<file path="config.mk">
export PLATFORM = ihp-sg13g2
export DESIGN_NAME = float_struct_serializer
export DESIGN_NICKNAME = d
export VERILOG_FILES = /design/src/rtl/float_struct_pkg.sv /design/src/rtl/float_struct_serializer.sv
export SDC_FILE = /design/constraint.sdc
export NUM_CORES = 1
export LEC_CHECK = 0
export BUFFER_PORTS_ARGS = -buffer_cell sg13g2_buf_2
export CAP_MARGIN = 20
export CORE_MARGIN = 17
export CORE_UTILIZATION = 32
export CTS_BUF_LIST = sg13g2_buf_8
export CTS_CLUSTER_SIZE = 4
export DETAILED_ROUTE_END_ITERATION = 10
export GPL_TIMING_DRIVEN = 0
export PLACE_DENSITY_LB_ADDON = 0.1
export SLEW_MARGIN = 20
export SYNTH_ARGS = -nofsm -noshare
export SYNTH_HDL_FRONTEND = slang
export SYNTH_SLANG_ARGS = --single-unit
</file>
<file path="constraint.sdc">
create_clock -name clk -period 1.4 [get_ports clk]
set_input_delay 0.07 -clock clk [delete_from_list [all_inputs] [get_ports clk]]
set_output_delay 0.07 -clock clk [all_outputs]
set_load 0.01 [all_outputs]
</file>
<file path="src/rtl/float_struct_pkg.sv">
// Shared float types for the FPU staging logic: the single-precision
// float struct, its zero constant, and the serializer state encoding.
package float_struct;

  typedef struct packed {
    logic       sign;
    logic [7:0] exp;
    logic [22:0] mant;
  } float_point_num;

  localparam float_point_num FLOAT_ZERO = '{sign: 1'b0, exp: 8'd0, mant: 23'd0};

  typedef enum logic {IDLE, SHIFT} ser_state_t;

endpackage

</file>
<file path="src/rtl/float_struct_serializer.sv">
// Loads a STAGES-deep float vector in one handshake and drains it one element
// per beat, element 0 first. Define FP_SER_LAST_EN to add the out_last port.
module float_struct_serializer
  import float_struct::*;
#(
  parameter int STAGES = 6,
  parameter int IDX_W  = $clog2(STAGES)
) (
  input  logic                        clk,
  input  logic                        rst,
  input  logic                        en,
  input  logic                        in_valid,
  output logic                        in_ready,
  input  float_point_num [0:STAGES-1] in_data,
  output logic                        out_valid,
  input  logic                        out_ready,
  output float_point_num              out_data,
  output logic [IDX_W-1:0]            out_idx
`ifdef FP_SER_LAST_EN
  ,
  output logic                        out_last
`endif
);

  ser_state_t                  state, state_next;
  float_point_num [0:STAGES-1] data_buf;
  logic [IDX_W-1:0]            cnt;
  logic                        at_last, load, out_hs;

  assign at_last   = (cnt == IDX_W'(STAGES - 1));
  // in_ready looks at out_ready so a new vector can load on the final beat.
  assign in_ready  = en && !rst &&
                     ((state == IDLE) || ((state == SHIFT) && at_last && out_ready));
  assign out_valid = en && (state == SHIFT);
  assign out_data  = data_buf[0];
  assign out_idx   = cnt;
  assign load      = in_valid && in_ready;
  assign out_hs    = out_valid && out_ready;

`ifdef FP_SER_LAST_EN
  assign out_last  = out_valid && at_last;
`endif

  always_comb begin
    state_next = state;
    if (load)
      state_next = SHIFT;
    else if (out_hs && at_last)
      state_next = IDLE;
  end

  always_ff @(posedge clk) begin
    if (rst) begin
      state    <= IDLE;
      cnt      <= '0;
      data_buf <= {STAGES{FLOAT_ZERO}};
    end else begin
      state <= state_next;
      // A load on the final beat wins over the zero shift-in.
      if (load) begin
        data_buf <= in_data;
        cnt      <= '0;
      end else if (out_hs) begin
        for (int i = 0; i < STAGES - 1; i++)
          data_buf[i] <= data_buf[i+1];
        data_buf[STAGES-1] <= FLOAT_ZERO;
        cnt <= at_last ? '0 : cnt + 1'b1;
      end
    end
  end

endmodule

</file>
* Word level (Yosys, flattened, before mapping)
Index checks and enable logic that the tools add are counted.
Storage, ports and cells: ROM bits 0, input port bits 197, memories kept 0, flip-flop bits (word level) 196, bits in writable memories 0, bits in latches 0, output and inout bits 37
Operators by class: multiply operators 0, muxes and demuxes 5, add/subtract/negate cells 1, magnitude comparators 0, reduce and logical (&&, ||, !) cells 13, equality and inequality tests 1, divide/modulo/power cells 0, shifts and indexed selects 0, bitwise logic cells 1
Operators with widths (count):
- $mux W192 | 2
- $logic_and A1 B1 Y1 | 8
- $reduce_bool A2 Y1 | 2
- $add A3 B1 Y3 const B | 1
- $eq A3 B3 Y1 const B | 1
- $mux W3 | 1
- $mux W1 | 2
- $reduce_or A2 Y1 | 1
- $logic_not A1 Y1 | 1
- $logic_or A1 B1 Y1 | 1
- $not A1 Y1 | 1

* Longest topological paths before layout
Gate-level depths: netlist (run 1).
word-level depth 7, mapped depth 8, mapped depth without buffers 4

* Worst setup path before layout (run 1)
No wires, ideal clock.
kind reg2reg, from register cnt[2] (netlist: out_idx[2]), to register data_buf[100] in the netlist's numbering, arrival time 0.969 ns, slack 0.292 ns, setup time 0.139 ns, cell stages (with the launch flop) 9, cells stage by stage dfrbpq_1 nor2b_2 a21o_2 buf_8 nand2_1 buf_4 buf_16 buf_8 a221oi_1
Between the ends: word-level cells in the longest chain between the ends 7, elaborated cells between the ends (all ways) 8, those cells by class eq/ne: 1; mux: 1; reduce/logical: 6
Ends and longest elaborated chain:
- start: declaration | line float_struct_serializer.sv:27 | logic [IDX_W-1:0] cnt;
- start signal: assignment | line float_struct_serializer.sv:67 | cnt <= at_last ? '0 : cnt + 1'b1;
- $eq A3 B3 Y1 * | line float_struct_serializer.sv:30 | assign at_last = (cnt == IDX_W'(STAGES - 1));
- $logic_and A1 B1 Y1 * (2 in a row) | line float_struct_serializer.sv:33 | ((state == IDLE) || ((state == SHIFT) && at_last && out_ready));
- $logic_or A1 B1 Y1 * | line float_struct_serializer.sv:33
- $logic_and A1 B1 Y1 * | line float_struct_serializer.sv:32 | assign in_ready = en && !rst &&
- $logic_and A1 B1 Y1 * | line float_struct_serializer.sv:37 | assign load = in_valid && in_ready;
- $mux W192 / $reduce_bool A2 Y1 (equally long branches)
- end signal: assignment | line float_struct_serializer.sv:56 | data_buf <= {STAGES{FLOAT_ZERO}};
- end signal: assignment | line float_struct_serializer.sv:61 | data_buf <= in_data;
- end signal: indexed assignment | line float_struct_serializer.sv:65 | data_buf[i] <= data_buf[i+1];
- end: declaration | line float_struct_serializer.sv:26 | float_point_num [0:STAGES-1] data_buf;
Mark *: on every way between the ends. The rest lies on a longest branch, timed or not. A chain may end at the register's enable or synchronous reset.

* Final worst setup path (run 1)
from register cnt[2] (netlist: out_idx[2]), to register data_buf[153] in the netlist's numbering
Same word-level chain as after synthesis.

==> results.toml, run 1 <==
[drt]
drc_errors = 0
wl_microns = 58500
first_pass_iters = 5
wl_per_cell_microns = 30.1
postRouteAntennaNets = 0
via_per_inst = 5.44
drt_iter0_markers = 609
vias = 10583

[logic_synthesis]
syn-cell-area_sq_um = 19100
synth_cell_types = 24
synth_warnings = 1
synthDominantCellAreaShare_pct = 50.3
synth_area_leader_cell = "dfrbpq_1"
synth.top_cells.by_area = "dfrbpq_1 (50%), a221oi_1 (12%), and2_1 (9.4%)"
post-synth-top-count-cell = "and2_1"
seq_area_frac_synth_pct = 50.3
synthCells = 1155
synthFlopType = "dfrbpq_1"
syn_avg_cell_area_sq_um = 16.5
synth_commonest_cells = "and2_1 (197), dfrbpq_1 (196), a21oi_1 (194), nor2_1 (162), a221oi_1 (160)"
ys_ff_latch = 196

[grt]
overflow = 0
grt_pass1_wl_microns = 85100
antenna_found_initial = 0
busiest_layer = "Metal2"
use_metal3_pct = 15.8
grt_max_degree = 17
first_global_vias = 11605
grt_util_metal4_pct = 0.117
grt_use_total_pct = 9.83
use_metal2_pct = 24.3

[worst_setup_path]
worstPathRequired_ps = 1550
critPathCaptureType = "flip-flop"
cp_max_fo = 8
critPathKind = "reg2reg"
worstSetupStartpointType = "flip-flop"
arrival_ps = 1470

[floorplanning]
initial_utilization_pct = 32.4
num_io_pins = 234
fp.dieW_microns = 278
rows = 64
num_tap_cells = 0
die-area_sq_um = 77400
core_sq_um = 59000
fp.dieH_microns = 278

[power_and_ir_drop]
clkPwrFrac_pct = 30.1
comb_power_share_pct = 11.8
p_leak_nw = 2120
power.density_nw_per_um2 = 498
p_int_mw = 11.5
ir_worst_vdd_mv = 7.13
swShare_pct = 18.2
p_switching_mw = 2.55
seqPwrFrac_pct = 58.0

[cts]
htreeDepth = 5
cts.path.max_buffers = 3
cts_tree = "done"
cts_sinks = 196
cts_buffers = 49
cts.clk_slew.worst_paths_ps = 30
insertion_delay_ps = 310
cts_root_buf = "buf_8"

[timing]
drv_fanout = 1
period_share_pct = 94.0
drv_slew = 0
timing.final.ws_setup_ps = 84.5
fin_tns_setup_ps = 0
fmax_mhz = 760
fin_skew_ps = 7.83
period_minus_slack_ps = 1320
setup_violations = 0
final-hold-violation-count = 0
tightest_slew_ps = 389
slew_headroom_pct = 84.5
hold_ws_ps = 12.1
rsz0062_at_grt = "yes"

[outcome]
violations = "max-fanout violations"
status = "complete, but fails checks"

[placement]
dp_hpwl_microns = 46500
dpl_worst_slack_ps = -461
placed_cell_area_sq_um = 23500
gp_congestion = 0.512
io_buffers = 231
place_inst = 1704

[flow_run]
cap_violations = 0

[finish]
stdcell_count = 1944
nNetsFinal = 2139
n_fill_cell = 3503
drive_above_1_share_pct = 21.2
final_area_sq_um = 28200
area.growth.synth_to_final_pct = 47.7
diodes = 0

[worst_hold_path]
hold_class = "in2reg"
[cell type report]
class	count	area [sq um]	area share [%]
plain buffers	163	1790	6.35
clock buffers	49	1160	4.10
clock inverters	4	21.8	0.0772
inverters	2	10.9	0.0386
multi-input cells	793	7810	27.7
flip-flops and latches	196	9610	34.1
tie cells	196	1420	5.04
repair buffers	541	6380	22.6
[path summary, 6_finish.rpt]
kind	start	to	slack [ps]	depth (start not counted)
setup / recovery	out_idx[2]	data_buf[153]	80	10
hold / removal	in_data[105]	data_buf[105]	10	3
setup reg to reg	out_idx[2]	data_buf[153]	80	10
hold reg to reg	state	state	340	2
[power groups by stage]
stage | clock (mW) | sequential [mW] | combinational [mW]
after floorplan | 0 | 8.15 | 0.688
after global placement | 0 | 8.21 | 1.15
after detailed placement | 0 | 8.22 | 1.25
after CTS | 4.28 | 8.15 | 1.58
after global routing | 4.52 | 8.17 | 1.82
final | 4.23 | 8.14 | 1.66
[cells in the final DEF (no fill, tap or decap), types with 2 or more instances in the layout]
cell,Yosys,routed
dlygate4sd3_1,0,176
buf_16,1,11
o21ai_1,33,33
tiehi,1,196
nor2_1,162,162
buf_4,5,9
and2_1,197,196
a221oi_1,160,160
buf_2,36,309
buf_8,22,75
dfrbpq_1,196,193
inv_1,2,6
nand3_1,34,34
buf_1,99,173
nand2_1,3,2
a21oi_1,194,194
dfrbpq_2,0,3
[metrics by stage]
step | util (%) | power [mW]
after floorplan | - | 8.84
after global placement | 38.3 | 9.36
after detailed placement | 39.8 | 9.47
after CTS | 47.0 | 14.0
after global routing | 47.8 | 14.5
final | 47.8 | 14.0
[cell families (layout without fill, tap and decap cells)]
logic type	count (synthesis)	after routing	synth area share, %
compound gates	390	390	23.2
xor+xnor	1	1	0.0760
buf+inv	165	759	8.86
flops	196	196	50.3
other cells	1	196	0.0380
simple gates	402	402	17.6
[routing by layer]
| metal | wire length [microns] | up-vias | part of all wire, % |
|---|---|---|---|
| Metal1 | - | 5685 | - |
| Metal4 | 1070 | 0 | 1.8 |
| Metal2 | 31600 | 4729 | 54 |
| Metal3 | 25800 | 169 | 44 |
| Metal5 | 0 | - | 0 |
[critical path, cell delays in order (launching register included)]
cell and delay (ps):
dfrbpq_2 190, nor2b_2 130, a21o_2 130, buf_8 80, nand2_2 50, buf_8 90
buf_16 80, buf_16 90, buf_8 80, buf_8 80, a221oi_1 150
[flip-flops by register name, indices dropped and copies added, names as in the netlist]
register	flops
out_idx	3
state	1
data_buf	160
out_data	32
[timing repair]
item | CTS | global route
pin swaps | 3 | 12
hold buffers | 174 | 2
endpoints found under the setup margin | 152 | 154
setup buffers | 4 | 6
cloned | 0 | 0
resized for setup | 47 | 57
endpoints found under the hold margin | 174 | 2
Power figures use the tool's default switching activity.
==> run 2, diff against run 1 <==
PLACE_DENSITY = 0.49   (was unset)
PLACE_DENSITY_LB_ADDON = unset   (was 0.1)
==> run 2 against run 1 <==
Compared with the run above: the run still ends with max-fanout violations unresolved; combinational power barely moved; design area down 0.37%; register-to-register slack barely moved; critical endpoint is now data_buf[97]; clock power is essentially flat; highest routed layer is now Metal5; die area unchanged; worst hold slack gained 6.7 ps; critical path type unchanged; sequential share of layout area up 0.13 points.
==> results.toml, run 2 (same netlist as run 1, synthesis figures left out) <==
[worst_setup_path]
cp_max_fo = 8
crit_path_max_incr_delay_ps = 200
arrival_ps = 1470
path_cells = "nand3_1 -> buf_2 -> buf_2 -> buf_2 -> buf_2 -> buf_1 -> a21oi_1 -> a221oi_1"
critical_path.most_common_cell = "buf_2"
cp_slowest_cell = "dfrbpq_2"
critPathCaptureType = "flip-flop"
r2r_slack_ps = 90
worstPathRequired_ps = 1560
critPathKind = "reg2reg"
worstSetupStartpointType = "flip-flop"
r2r_cells = 8

[drt]
wl_metal3_microns = 25500
via_per_inst = 5.55
topRoutingLayerUsed = "Metal5"
drt_iter0_markers = 507
vias = 10819
wl_per_cell_microns = 30.1
drc_errors = 0
metal2_length_microns = 31700
wl_microns = 58800
postRouteAntennaNets = 0
metal4_length_microns = 1460
first_pass_iters = 5

[timing]
fin_tns_setup_ps = 0
period_share_pct = 93.7
final-hold-violation-count = 0
drv_fanout = 1
slew_headroom_pct = 89.0
drv_slew = 0
rsz0062_at_grt = "no"
setup_violations = 0
fin_skew_ps = 7.61
fmax_mhz = 762
tightest_slew_ps = 276
period_minus_slack_ps = 1310

[floorplanning]
rows = 64
initial_utilization_pct = 32.4
num_tap_cells = 0
fp.dieW_microns = 278
die-area_sq_um = 77400
fp.dieH_microns = 278
num_io_pins = 234
core_sq_um = 59000

[finish]
diodes = 0
drive_above_1_share_pct = 21.3
final_cell_mix = "buf_2 (306), and2_1 (196), tiehi (196), a21oi_1 (194), dfrbpq_1 (193)"
final_common_cell = "buf_2"
largest_reg_flops = 160
stdcell_count = 1950
largest_register = "data_buf"
area.growth.synth_to_final_pct = 47.1
nNetsFinal = 2145

[cts]
cts.clk_slew.worst_paths_ps = 30
insertion_delay_ps = 310
cts_sinks = 196
htreeDepth = 5
cts_root_buf = "buf_8"
cts_buffers = 49
cts.path.max_buffers = 3
cts_tree = "done"

[grt]
first_global_vias = 11509
grt_max_degree = 17
grt_pass1_wl_microns = 85500
overflow = 0
grt_use_total_pct = 9.90
antenna_found_initial = 0

[placement]
gp_congestion = 0.517
io_buffers = 231
dp_hpwl_microns = 46800
place_inst = 1704

[outcome]
status = "complete, but fails checks"
violations = "max-fanout violations"

[power_and_ir_drop]
p_leak_nw = 2120
ir_worst_vdd_mv = 12.5
power.density_nw_per_um2 = 499

[worst_hold_path]
hold_depth = 3
hold_class = "in2reg"

[flow_run]
cap_violations = 0
## run 2: changes by cell type in the layout (fill, tap and decap cells not counted), sizes merged
cell / delta
buf: -3
dlygate4sd3: +9
## run 2: area by class of cell
cell class | count | area, sq um
timing repair buffer | 547 | 6370
fill | 3492 | 30900
clock inverter | 4 | 21.8
buffer | 163 | 1710
tie | 196 | 1420
multi-input combinational | 793 | 7800
clock buffer | 49 | 1160
sequential | 196 | 9610
inverter | 2 | 10.9
## run 2: worst paths after layout
| kind | startpoint | endpoint |
|---|---|---|
| setup reg to reg | state | data_buf[97] |
| hold reg to reg | state | state |
| hold / removal | in_data[91] | data_buf[91] |
| setup / recovery | state | data_buf[97] |
## run 2: per-stage QoR
| step | util, % | worst slack, ps | instance area (sq um) | hold slack [ps] | total power [mW] |
|---|---|---|---|---|---|
| after floorplan | - | 292 | 20500 | 179 | 8.84 |
| after global placement | 38.3 | 27.3 | 22600 | 249 | 9.37 |
| after detailed placement | 39.8 | -453 | 23500 | 245 | 9.47 |
| after CTS | 47.2 | 2.16 | 27800 | 2.34 | 14.0 |
| after global routing | 47.6 | 3.35 | 28100 | 18.3 | 14.5 |
| final | 47.6 | 88.3 | 28100 | 18.8 | 14.0 |
## run 2: metal layers
| metal | track usage (%) | vias to the layer above |
|---|---|---|
| Metal2 | 24.9 | 4895 |
| Metal4 | 0.111 | 2 |
| Metal5 | 0 | - |
| Metal3 | 15.5 | 227 |
| Metal1 | - | 5695 |
## run 2: worst max-delay path: cells and delay by family (launching register included)
family          cells  cell delay (ps)
simple gates        1               40
buf+inv             5              680
compound gates      2              260
flops               1              200
## run 2: power breakdown
part / switching [mW] / internal, mW
clock: 1.65 / 2.58
combinational: 0.766 / 0.868
sequential: 0.125 / 8.02
total: 2.54 / 11.5
## run 2: repair_timing
item | in CTS | in global routing
hold buffers | 183 | 2
setup buffers | 5 | 2
pin swaps | 2 | 14
resized for setup | 41 | 57
endpoints found under the setup margin | 149 | 162
hold endpoints to repair | 183 | 2
